==> src/rtl/sd_tx_fifo_fill_ctrl.sv <==
// Write-side sequencer for the SD TX FIFO: fetches one block word-by-word from a host
// read port (req/ack) and pushes each word into the FIFO, with backpressure, timeout and abort.
module sd_tx_fifo_fill_ctrl #(
  parameter int unsigned ADDR_W   = 32,
  parameter int unsigned BLKLEN_W = 12,
  parameter int unsigned TIMEOUT  = 255
) (
  input  logic                wclk,
  input  logic                rst,
  input  logic                start,
  input  logic                abort,
  input  logic [ADDR_W-1:0]   base_addr,
  input  logic [BLKLEN_W-1:0] blk_words,
  output logic                busy,
  output logic                done,
  output logic                err,
  output logic [BLKLEN_W-1:0] words_left,
  output logic                m_req,
  output logic [ADDR_W-1:0]   m_addr,
  input  logic                m_ack,
  input  logic [31:0]         m_dat,
  input  logic                fifo_full,
  output logic                fifo_wr,
  output logic [31:0]         fifo_d
);

  localparam int unsigned TmoW = $clog2(TIMEOUT + 1);

  typedef enum logic [2:0] {
    StIdle,
    StWaitSpace,
    StReq,
    StDone,
    StErr
  } state_e;

  state_e              state_q, state_d;
  logic [ADDR_W-1:0]   addr_q, addr_d;
  logic [BLKLEN_W-1:0] left_q, left_d;
  logic [TmoW-1:0]     tmo_q, tmo_d;
  logic                err_q, err_d;
  logic                wr_q, wr_d;
  logic [31:0]         fifo_d_q, fifo_d_d;
  logic                busy_q, busy_d;
  logic                done_q, done_d;
  logic                req_q, req_d;

  always_comb begin
    state_d  = state_q;
    addr_d   = addr_q;
    left_d   = left_q;
    tmo_d    = tmo_q;
    err_d    = err_q;
    wr_d     = 1'b0;
    fifo_d_d = fifo_d_q;

    unique case (state_q)
      StIdle: begin
        if (start) begin
          err_d   = 1'b0;
          addr_d  = base_addr;
          left_d  = blk_words;
          state_d = (blk_words == '0) ? StDone : StWaitSpace;
        end
      end
      StWaitSpace: begin
        if (!fifo_full) begin
          state_d = StReq;
          tmo_d   = '0;
        end
      end
      StReq: begin
        if (m_ack) begin
          wr_d     = 1'b1;
          fifo_d_d = m_dat;
          addr_d   = addr_q + ADDR_W'(4);
          left_d   = left_q - BLKLEN_W'(1);
          state_d  = (left_q == BLKLEN_W'(1)) ? StDone : StWaitSpace;
        end else if (tmo_q == TmoW'(TIMEOUT - 1)) begin
          state_d = StErr;
          err_d   = 1'b1;
        end else begin
          tmo_d = tmo_q + TmoW'(1);
        end
      end
      StDone:  state_d = StIdle;
      StErr:   state_d = StIdle;
      default: state_d = StIdle;
    endcase

    // Abort beats any concurrent ack or timeout: drop the word, raise nothing.
    if (abort && (state_q != StIdle)) begin
      state_d  = StIdle;
      addr_d   = addr_q;
      left_d   = left_q;
      tmo_d    = tmo_q;
      err_d    = err_q;
      wr_d     = 1'b0;
      fifo_d_d = fifo_d_q;
    end

    busy_d = (state_d == StWaitSpace) || (state_d == StReq);
    done_d = (state_d == StDone);
    req_d  = (state_d == StReq);
  end

  always_ff @(posedge wclk) begin
    if (rst) begin
      state_q  <= StIdle;
      addr_q   <= '0;
      left_q   <= '0;
      tmo_q    <= '0;
      err_q    <= 1'b0;
      wr_q     <= 1'b0;
      fifo_d_q <= '0;
      busy_q   <= 1'b0;
      done_q   <= 1'b0;
      req_q    <= 1'b0;
    end else begin
      state_q  <= state_d;
      addr_q   <= addr_d;
      left_q   <= left_d;
      tmo_q    <= tmo_d;
      err_q    <= err_d;
      wr_q     <= wr_d;
      fifo_d_q <= fifo_d_d;
      busy_q   <= busy_d;
      done_q   <= done_d;
      req_q    <= req_d;
    end
  end

  assign busy       = busy_q;
  assign done       = done_q;
  assign err        = err_q;
  assign words_left = left_q;
  assign m_req      = req_q;
  assign m_addr     = addr_q;
  assign fifo_wr    = wr_q;
  assign fifo_d     = fifo_d_q;

endmodule
==> config.mk <==
export PLATFORM = asap7
export DESIGN_NAME = sd_tx_fifo_fill_ctrl
export DESIGN_NICKNAME = d
export VERILOG_FILES = /design/src/rtl/sd_tx_fifo_fill_ctrl.sv
export SDC_FILE = /design/constraint.sdc
export NUM_CORES = 1
export LEC_CHECK = 0
export ABC_AREA = 1
export ABC_CLOCK_PERIOD_IN_PS = 751
export BUFFER_PORTS_ARGS = -buffer_cell BUFx2_ASAP7_75t_R
export CORE_ASPECT_RATIO = 0.8
export CORE_MARGIN = 1
export CORE_UTILIZATION = 45
export CORNER = WC
export CTS_CLUSTER_SIZE = 20
export DETAILED_ROUTE_END_ITERATION = 8
export PLACE_DENSITY = 0.7
export SLEW_MARGIN = 5
export SYNTH_ARGS = -nofsm -noshare
export SYNTH_HDL_FRONTEND = slang
export SYNTH_SLANG_ARGS = --single-unit
==> constraint.sdc <==
# times in ps, capacitances in fF
create_clock -name wclk -period 751 [get_ports wclk]
set_input_delay 150.2 -clock wclk [delete_from_list [all_inputs] [get_ports wclk]]
set_output_delay 150.2 -clock wclk [all_outputs]
set_load 3 [all_outputs]
# After elaboration in Yosys (flattened, before gate mapping)
# Cells that the tools add are included.
dict set report word_totals {
  regBits 92
  in_bits 82
  elab_cells 63
  out_inout_bits 81
}
dict set report op_classes {
  muxes 23
  reduce_logical 12
  addsub 3
  n_bitwise 2
  n_eq_ne 13
}
# cell n
set ops {}
lappend ops {{$mux 32} 2}
lappend ops {{$pmux 32 s2} 1}
lappend ops {{$add 32x3->32 const B} 1}
lappend ops {{$mux 12} 2}
lappend ops {{$mux 8} 3}
lappend ops {{$pmux 12 s2} 1}
lappend ops {{$pmux 8 s2} 1}
lappend ops {{$mux 3} 5}
lappend ops {{$eq 12x1->1 const B} 1}
lappend ops {{$logic_not 12->1} 1}
lappend ops {{$ne 2x2->1 const B} 6}
lappend ops {{$sub 12x1->12 const B} 1}
lappend ops {{$reduce_and 5->1} 2}
lappend ops {{$eq 3x2->1 const B} 3}
lappend ops {{$pmux 3 s3} 1}
lappend ops {{$add 8x1->8 const B} 1}
lappend ops {{$eq 8x8->1 const B} 1}
lappend ops {{$eq 3x1->1 const B} 2}
lappend ops {{$mux 1} 4}
lappend ops {{$mux 2} 2}
lappend ops {{$reduce_and 4->1} 1}
lappend ops {{$reduce_bool 2->1} 2}
lappend ops {{$logic_not 3->1} 1}
lappend ops {{$reduce_and 3->1} 1}
lappend ops {{other kinds (6)} 7}

# Logic depth before layout (Yosys ltp)
# Gate-level depths: netlist of run 1.
dict set report logic_depth {
  depth_word 7
  ltp_mapped 10
  mapped_depth_nobuf 9
}

# Worst setup path before layout of run 1
# OpenSTA, ideal clock, no wires.
dict set report synth_path {
  path_kind {flip-flop to flip-flop}
  startpoint {register addr_q[3] (netlist: m_addr[3])}
  endpoint {register addr_q[28] (netlist: m_addr[28])}
  synth_period_minus_slack_ps 423.4
  setup_time_ps 29.9
  path_buffers 0
  path_slack_ps 327.6
  t_arrival_ps 393.6
  stages_incl_launch_ff 10
  t_required_ps 721.1
  cell_sequence {DFFHQNx1 > NOR2x2 > NAND2x1 > NOR2x2 > NAND2x1 > NOR2x1 > AND2x2 > OAI21x1 > NAND2x1 > AOI21x1}
}
dict set report synth_between {
  elab_chain_len 3
}
# item line_no
set synth_lines {}
lappend synth_lines {{start, declared} 38} ;# logic [ADDR_W-1:0] addr_q, addr_d;
lappend synth_lines {{start signal, assigned} 121} ;# addr_q <= addr_d;
lappend synth_lines {{$add 32x3->32} 76} ;# addr_d = addr_q + ADDR_W'(4);
lappend synth_lines {{$mux 32} 73} ;# if (m_ack) begin
lappend synth_lines {{$pmux 32 s2} 57} ;# unique case (state_q)
# No other way between the ends. The select of a mux whose other input is x is not followed.
# A chain may end at the register's enable or synchronous reset.

# Worst setup path in the final report of run 1
dict set report layout_path {
  startpoint {register state_q[1]}
  endpoint {register left_q[7] (netlist: words_left[7])}
}
dict set report layout_between {
  elab_chain_len 4
  word_cells_on_any_way 10
  classes_between {eq/ne: 3; mux: 1; bitwise: 1; reduce/logical: 5}
}
# item line_no
set layout_lines {}
lappend layout_lines {{start, declared} 37} ;# state_e state_q, state_d;
lappend layout_lines {{start signal, assigned} 109} ;# state_q <= StIdle;
lappend layout_lines {{start signal, assigned} 120} ;# state_q <= state_d;
lappend layout_lines {{parallel branches: the longest is 4 deep, another holds $reduce_and 4->1} --}
lappend layout_lines {{end signal, assigned} 122} ;# left_q <= left_d;
lappend layout_lines {{end, declared} 39} ;# logic [BLKLEN_W-1:0] left_q, left_d;
# Several ways; the timed one is not identified.

==> results of run 1 <==
==> power groups by stage <==
stage	Clock (W)	Sequential (W)	Combinational [W]
after floorplan	0	0.000146	0.000101
after global placement	0	0.000148	0.000127
after detailed placement	0	0.000148	0.000127
after CTS	0.0000812	0.000143	0.000127
after global routing	0.0000848	0.000143	0.000133
final	0.0000799	0.000143	0.000126
==> worst max-delay path, cell delays in order (launching register included) <==
cell and delay (ps):
DFFHQNx1 113, INVx3 37, NOR2x1 49, NAND2x2 37, OA21x2 45, NOR2x2 20, BUFx2 131, AND2x2 80
OAI21x1 20, AOI21x1 21
==> routing by layer <==
metal  vias to the layer above  track usage [%]  share of wire [%]
M7                           -                0                  0
M6                           0                0                  0
M5                           2            3.585                5.8
M4                         121            2.962                9.7
M3                         387            16.64                 43
M2                        3376            22.37                 41
M1                        2630                -                  -
==> cell usage in the layout (no fill, tap or decap), drive strengths merged, types with 3 or more instances in the layout <==
cell type | Yosys | layout
OAI21 | 38 | 38
OA21 | 105 | 105
AOI21 | 50 | 50
DFFHQN | 92 | 92
XOR2 | 10 | 10
NAND2 | 99 | 99
AO21 | 29 | 29
AND2 | 43 | 43
NAND3 | 5 | 5
AND3 | 19 | 19
BUF | 34 | 183
INV | 114 | 117
AND4 | 3 | 3
NOR2 | 75 | 75
AOI211 | 4 | 4
OR3 | 3 | 3
==> state kept, by name, indices dropped and copies added (netlist names) <==
signal and flops:
m_addr 32, fifo_d 32, words_left 12, state_q 3
tmo_q 8, m_req 1, done 1, busy 1
err 1, fifo_wr 1
==> layout make-up <==
cell class                      instances  area (µm²)  area share [%]
Timing Repair Buffer                  172       12.64           12.75
Sequential cell                        92       26.83           27.05
Clock buffer                           11       1.560           1.573
Clock inverter                          5      0.9769          0.9850
Inverter                              114       5.088           5.131
Multi-Input combinational cell        492       49.51           49.93
Tap cell                               88       2.566           2.587
==> cell families (layout without fill, tap and decap cells) <==
group | after synthesis | in the layout | synth area share [%]
AOI/OAI and AO/OA | 231 | 231 | 29.67
xor gates and xnor gates | 10 | 10 | 1.909
buffers and inverters | 148 | 302 | 9.145
DFF | 92 | 92 | 31.93
and+or+nand+nor | 251 | 251 | 27.35
==> final timing paths <==
kind                                       to  cells after the start                   startpoint  slack (ps)
setup / recovery   words_left[7]$_SDFFE_PP0P_                      9        state_q[1]$_SDFF_PP0_         165
hold / removal         fifo_d[6]$_SDFFE_PP0P_                      2                     m_dat[6]          79
setup reg to reg   words_left[7]$_SDFFE_PP0P_                      9        state_q[1]$_SDFF_PP0_         165
hold reg to reg   words_left[11]$_SDFFE_PP0P_                      1  words_left[11]$_SDFFE_PP0P_          86
==> through the flow <==
stage	worst slack (ps)	total power (W)
finish	165.0	0.0003487
detailed placement	173.9	0.0002743
global route	138.7	0.0003614
global placement	174.2	0.0002744
floorplan	327.6	0.0002469
CTS	167.0	0.0003508
==> reports/metrics.yaml, run 1 <==
status: "complete, no violations"
seqPwrFrac_pct: 40.9
power.share.combinational_pct: 36.2
via_per_inst: 6.690
grt_usage_pct: 9.296
diodes: 0
dr_wl_m3_um: 792
coreArea_um2: 180.9
cts_buffer_depth: 2
insertion_delay_ps: 99
synthArstFlopShare_pct: 0
synthTopCellsByArea: "DFFHQNx1 32%, OA21x2 13%, NAND2x1 10%, NOR2x1 7.4%, AOI21x1 6.9%"
p_clk_share_pct: 22.9
cp_max_fo: 40
wl_m4_um: 179
num_rows: 44
worst_slew_pin_slew_ps: 268.2
rsz0062_at_grt: "false"
crit_arrival_ps: 663
fin_crit_sh_pct: 78.03
max_freq_mhz: 1707
slew_viol_final: 0
cts_root_buffer: "BUFx4"
drt-total-wl_um: 1838
boundaryPins: 163
portBuffers: 162
ys_types: 28
finalSetupTns_ps: 0
clk_pin_slew_ps: 48
hp-class: "in2reg"
area_growth_pct: 18.03
grt_pass1_vias: 6112
min_period_ps: 586.0
syn_area_um2: 84.03
worst_clock_skew_ps: 8.007
dp_hpwl_um: 1401
grt.overflow.total: 0
filler_cell_count: 1060
p_int_w: 0.0002203
placed_cells: 958
tritoncts: "built"
syn_area_per_cell_um2: 0.1148
power_switching_w: 0.0001271
slew_headroom_pct: 16.20
drc: 0
setup_viol: 0
ys_ff_latch: 92
drv_cap: 0
die_x_um: 17.28
cts_setup_buffers: 0
grt_pass1_wl_um: 2933
p_leak_nw: 1265
wl_m2_um: 759
hold_buffers: 0
htreeDepth: 3
yosysTopAreaCell: "DFFHQNx1"
dpl_cell_area_um2: 96.64
final_core_util_pct: 54.82
cts_sinks: 92
ir_worst_vdd_uv: 1258
num_vias: 6516
syn-instance-count: 732
syn_nets: 814
cts-buffers-inserted: 9
drt-initial-drc-count: 108
cts_resized: 0
drive_above_1_share_pct: 40.63
timing.hold.ws_ps: 79.21
worstPathRequired_ps: 828
finalWeightedCongestion: 0.5525
start_kind: "register"
swShare_pct: 36.44
nets: 963
die_h_um: 14.22
final_cells: 974
cp-end-kind: "register"
drt-wirelength-per-cell_um: 1.887
seq_area_frac_synth_pct: 31.93
antenna_left: 0
synth_common_cells: "109 x INVx1, 105 x OA21x2, 96 x NAND2x1"
yosys_warnings: 1
synthFlopType: "DFFHQNx1"
synth_most_common_cell: "INVx1"
grt_max_degree: 61
powerDensity_nw_per_um2: 3516
final_area_um2: 99.17
die_area_um2: 245.7
drt_pass1_iterations: 2
path_class: "reg2reg"
yosys.area.top_type_share_pct: 31.93
hold_viol: 0
start_util_pct: 46.45
Note: power is estimated with default switching activity, not from simulation.
==> inputs of run 2 (changes only) <==
- ABC_CLOCK_PERIOD_IN_PS: 751 -> 590
- clock period: 751 -> 590 ps (I/O delays scaled with it)
==> run 2 against run 1 <==
Design area is 0.31% higher. Clock skew up 0.12 ps. Clock-buffer cell count fell by 1. Combinational power increased by 29%. Critical path depth stayed put. Utilization increased by 0.17 points.
==> reports/metrics.yaml, run 2 (synthesized netlist as in run 1, its figures left out) <==
num_vias: 6506  # -0.15%
crit_end: "words_left[7]$_SDFFE_PP0P_"
grt_max_degree: 47  # -23%
finalSetupTns_ps: 0  # unchanged
worstPathRequired_ps: 668  # -160 ps
path_class: "reg2reg"
start_kind: "register"
num_rows: 44  # unchanged
grt.overflow.total: 0  # unchanged
slew_viol_final: 0  # unchanged
cp_max_fo: 40  # unchanged
cts_sinks: 92  # unchanged
critPathSlowestCell: "DFFHQNx1"
worst_clock_skew_ps: 8.129  # +0.1215 ps
drt_pass1_iterations: 2  # unchanged
cp-end-kind: "register"
final_cells: 978  # +0.41%
hold_viol: 0  # unchanged
crit_chain: "INVx3 > NOR2x1 > NAND2x2 > OA21x2 > NOR2x2 > BUFx3 > AND2x2 > OAI21x1 > AOI21x1"
worst_slew_pin_slew_ps: 231.1  # -37.04 ps
cts-buffers-inserted: 9  # unchanged
layout_commonest_cell: "BUFx2"
min_period_ps: 521.3  # -64.67 ps
drv_cap: 0  # unchanged
slowest_delay_ps: 111  # -20 ps
cts_root_buffer: "BUFx4"
crit_buf_inv: 2  # unchanged
hp-class: "in2reg"
antenna_left: 0  # unchanged
filler_cell_count: 1023  # -3.5%
coreArea_um2: 180.9  # unchanged
wl_m2_um: 776  # +2.2%
area_growth_pct: 18.39
nets: 967  # +0.42%
portBuffers: 162  # unchanged
grt_pass1_wl_um: 2957  # +0.82%
clk_pin_slew_ps: 48  # about the same
crit_arrival_ps: 599  # -64 ps
cp.depth: 9  # unchanged
status: "complete, no violations"
wl_m4_um: 179  # unchanged
slew_headroom_pct: 27.77  # +12 points
boundaryPins: 163  # unchanged
rr_startpoint: "state_q[1]$_SDFF_PP0_"
hold_buffers: 0  # unchanged
grt_pass1_vias: 6155  # +0.70%
max_freq_mhz: 1918  # +12%
drive_above_1_share_pct: 40.90  # +0.27 points
die_x_um: 17.28  # unchanged
start_util_pct: 46.45  # unchanged
diodes: 0  # unchanged
die_area_um2: 245.7  # unchanged
rrSetupSlack_ps: 69  # -96 ps
drt-initial-drc-count: 57  # -47%
cts_setup_buffers: 0  # unchanged
drt-wirelength-per-cell_um: 1.900  # +0.67%
placed_cells: 962  # +0.42%
finalWeightedCongestion: 0.5671  # +2.6%
die_h_um: 14.22  # unchanged
dp_hpwl_um: 1434  # +2.4%
grt_usage_pct: 9.334  # +0.038 points
r2r-end: "words_left[7]$_SDFFE_PP0P_"
htreeDepth: 3  # unchanged
drt-total-wl_um: 1858  # +1.1%
rsz0062_at_grt: "false"
ir_worst_vdd_uv: 2127  # +69%
tritoncts: "built"
insertion_delay_ps: 100  # about the same
cp_top_family: "simple AND/OR/NAND/NOR gates"
layout_common_cells: "167 x BUFx2, 108 x INVx1, 105 x OA21x2"
via_per_inst: 6.652  # -0.56%
drc: 0  # unchanged
worstRegToRegCells: 9  # unchanged
cts_buffer_depth: 2  # unchanged
timing.hold.ws_ps: 46.97  # -32.24 ps
worstSetupStartpoint: "state_q[1]$_SDFF_PP0_"
fin_crit_sh_pct: 88.36  # +10 points
powerDensity_nw_per_um2: 4419  # +26%
setup_viol: 0  # unchanged
dr_wl_m3_um: 812  # +2.5%
cts_resized: 0  # unchanged
p_leak_nw: 1271  # +0.47%
-- run 2: changes by cell type in the layout (fill, tap and decap cells not counted), sizes merged --
cell / previous run / this run
BUF: 183 / 186
INV: 117 / 118
-- run 2: metrics by stage --
stage / worst slack (ps) / area, µm² / power, W / util, %
2_1_floorplan: 166.6 / 84.02 / 0.0003139 / -
3_3_place_gp: 82.04 / 97.07 / 0.0003496 / 53.66
3_5_place_dp: 74.95 / 97.07 / 0.0003499 / 53.66
4_1_cts: 68.34 / 99.48 / 0.0004422 / 54.99
5_1_grt: 45.69 / 99.48 / 0.0004547 / 54.99
6_report: 68.70 / 99.48 / 0.0004396 / 54.99
-- run 2: worst min path at each step --
stage | from | endpoint | slack [ps] | cells after the start
CTS | m_dat[9] | fifo_d[9]$_SDFFE_PP0P_ | 43 | 2
global placement | words_left[11]$_SDFFE_PP0P_ | words_left[11]$_SDFFE_PP0P_ | 86 | 1
finish | m_dat[3] | fifo_d[3]$_SDFFE_PP0P_ | 47 | 2
global route | m_dat[3] | fifo_d[3]$_SDFFE_PP0P_ | 37 | 2
floorplan | words_left[11]$_SDFFE_PP0P_ | words_left[11]$_SDFFE_PP0P_ | 81 | 1
detailed placement | words_left[11]$_SDFFE_PP0P_ | words_left[11]$_SDFFE_PP0P_ | 85 | 1
-- run 2: metal layers --
| metal | vias to the layer above | global-route usage, % | part of all wire (%) |
|---|---|---|---|
| M6 | 0 | 0 | 0 |
| M7 | - | 0 | 0 |
| M3 | 384 | 17.05 | 44 |
| M4 | 120 | 3.405 | 9.6 |
| M1 | 2638 | - | - |
| M2 | 3364 | 22.26 | 42 |
| M5 | 0 | 2.923 | 4.8 |
-- run 2: cell type report --
type	count	area (µm²)	share of cell area, %
inverter	114	5.088	5.115
timing repair buffer	176	13.08	13.15
clock buffer	10	1.356	1.363
sequential	92	26.83	26.97
tap	88	2.566	2.580
multi-input combinational	492	49.51	49.77
clock inverter	6	1.050	1.055
-- run 2: where the power goes --
part / switching [W] / internal [W] / leakage, nW
registers: 0.0000132 / 0.000168 / 243
clock network: 0.0000560 / 0.0000406 / 35.4
logic: 0.0000932 / 0.0000675 / 992
total: 0.000162 / 0.000276 / 1270
==> inputs of run 3 (changes only) <==
- ABC_CLOCK_PERIOD_IN_PS: 590 -> 531
- PLACE_DENSITY: 0.7 -> unset
- PLACE_DENSITY_LB_ADDON: unset -> 0.3
- clock period: 590 -> 531 ps (I/O delays scaled with it)
==> run 3 against run 2 <==
Clock power grew 16%. Largest cell class unchanged. Critical endpoint is now m_addr[19]$_SDFFE_PP0P_. Worst hold slack lost 13 ps. Sequential power grew 12%. Clock-buffer cell count is the same. First-iteration DRC count grew 70%. Flip-flop and latch count is the same. Wire length shrank 0.43%. Cell count is the same.
==> reports/metrics.yaml, run 3 (synthesized netlist as in run 1, its figures left out) <==
status: "complete, no violations"
drt-wirelength-per-cell_um: 1.892  # -0.43%
drt_pass1_iterations: 2  # unchanged
final_core_util_pct: 55.34  # +0.35 points
nets: 967  # unchanged
hold_viol: 0  # unchanged
worstSetupStartpoint: "state_q[2]$_SDFF_PP0_"
drv_cap: 0  # unchanged
worst_slack_ps: 15.46  # -53.25 ps
worst_slew_pin_slew_ps: 195.2  # -35.95 ps
tritoncts: "built"
dp_hpwl_um: 1402  # -2.2%
start_util_pct: 46.45  # unchanged
crit_arrival_ps: 591  # -8 ps
power.share.combinational_pct: 36.4  # -0.4 points
boundaryPins: 163  # unchanged
htreeDepth: 3  # unchanged
rsz0062_at_grt: "false"
worstPathRequired_ps: 607  # -61 ps
cts_buffer_depth: 2  # unchanged
portBuffers: 162  # unchanged
antenna_left: 0  # unchanged
p_clk_share_pct: 22.8  # +0.8 points
preCtsSetupSlack_ps: 27.05  # -47.91 ps
fin_crit_sh_pct: 97.09  # +8.7 points
num_rows: 44  # unchanged
slew_viol_final: 0  # unchanged
hold_start: "m_dat[2]"
hold_buffers: 0  # unchanged
crit_chain: "NAND2x2 > NOR2x2 > INVx2 > OA21x2 > NOR2x2 > BUFx3 > AND2x2 > OAI21x1 > AOI21x1"
slowest_delay_ps: 100  # -11 ps
swShare_pct: 37.23  # +0.29 points
cp_max_fo: 40  # unchanged
die_x_um: 17.28  # unchanged
cts_resized: 0  # unchanged
path_class: "reg2reg"
die_area_um2: 245.7  # unchanged
worst_clock_skew_ps: 7.582  # -0.5462 ps
seqPwrFrac_pct: 40.8  # -0.4 points
critPathSlowestCell: "DFFHQNx1"
layout_common_cells: "166 x BUFx2, 108 x INVx1, 105 x OA21x2"
dpl_cell_area_um2: 97.18  # +0.11%
slew_headroom_pct: 39.01  # +11 points
drt-total-wl_um: 1850  # -0.43%
area_growth_pct: 19.14
drive_above_1_share_pct: 40.90  # unchanged
via_per_inst: 6.604  # -0.72%
p_int_w: 0.0003085  # +12%
grt_max_degree: 41  # -13%
hp-class: "in2reg"
die_h_um: 14.22  # unchanged
start_kind: "register"
grt_pass1_wl_um: 2934  # -0.78%
coreArea_um2: 180.9  # unchanged
finalWeightedCongestion: 0.5546  # -2.2%
clk_pin_slew_ps: 49  # +2 ps
timing.hold.ws_ps: 34.05  # -12.92 ps
ir_worst_vdd_uv: 1734  # -18%
grt_usage_pct: 9.315  # -0.019 points
grt.overflow.total: 0  # unchanged
final_area_um2: 100.1  # +0.63%
insertion_delay_ps: 100  # about the same
cp-end-kind: "register"
finalSetupTns_ps: 0  # unchanged
rr_startpoint: "state_q[2]$_SDFF_PP0_"
worstRegToRegCells: 9  # unchanged
min_period_ps: 515.5  # -5.753 ps
cts_sinks: 92  # unchanged
setup_viol: 0  # unchanged
diodes: 0  # unchanged
max_freq_mhz: 1940  # +1.1%
cts-buffers-inserted: 9  # unchanged
grt_pass1_vias: 6122  # -0.54%
crit_top_cell: "NOR2x2"
power_switching_w: 0.0001837  # +13%
p_leak_nw: 1277  # +0.46%
layout_commonest_cell: "BUFx2"
cts_setup_buffers: 0  # unchanged
drc: 0  # unchanged
num_vias: 6459  # -0.72%
powerDensity_nw_per_um2: 4929  # +12%
cts_root_buffer: "BUFx4"
hold-path-cell-count: 2  # unchanged
drt-initial-drc-count: 97  # +70%
[run 3: cell types whose count changed in the layout (fill, tap and decap cells not counted)]
| cell | change |
|---|---|
| BUFx5 | +3 |
| BUFx3 | -2 |
| CKINVDCx6p67 | +2 |
| BUFx2 | -1 |
| INVx3 | -1 |
| INVx5 | -1 |
[run 3: per-stage QoR]
stage               instances  power (W)
floorplan                 732  0.0003487
global placement          962  0.0003883
detailed placement        962  0.0003887
CTS                       978  0.0004968
global route              978  0.0005112
finish                    978  0.0004935
[run 3: critical path: cells and delay by family, from the launching register on]
family / cells / cell delay, ps
simple gates: 4 / 153
compound gates: 3 / 89
flops: 1 / 100
buf+inv: 2 / 129
[run 3: final cells by class]
class                      count  area [µm²]
clock buffer                  10       1.356
clock inverter                 6       1.575
fill                        1041       80.80
inverter                     114       5.088
multi-input combinational    492       49.51
sequential                    92       26.83
tap                           88       2.566
timing repair buffer         176       13.18
[run 3: power groups by stage]
stage	Clock, W	Combinational (W)	Sequential (W)
6_report	0.000112	0.000180	0.000202
5_1_grt	0.000119	0.000189	0.000203
4_1_cts	0.000115	0.000181	0.000202
3_5_place_dp	0	0.000180	0.000209
3_3_place_gp	0	0.000180	0.000209
2_1_floorplan	0	0.000142	0.000207
[run 3: final timing paths]
kind | slack (ps) | endpoint
worst min register to register | 86 | words_left[11]$_SDFFE_PP0P_
worst max register to register | 15 | m_addr[19]$_SDFFE_PP0P_
worst max-delay path | 15 | m_addr[19]$_SDFFE_PP0P_
worst min-delay path | 34 | fifo_d[2]$_SDFFE_PP0P_
[run 3: per-layer routing]
metal | GRT usage [%] | wire length (µm) | vias to the layer above
M4 | 3.199 | 173 | 117
M2 | 22.03 | 760 | 3329
M6 | 0 | 0 | 0
M7 | 0 | 0 | -
M1 | - | - | 2638
M3 | 17.11 | 812 | 375
M5 | 3.229 | 104 | 0
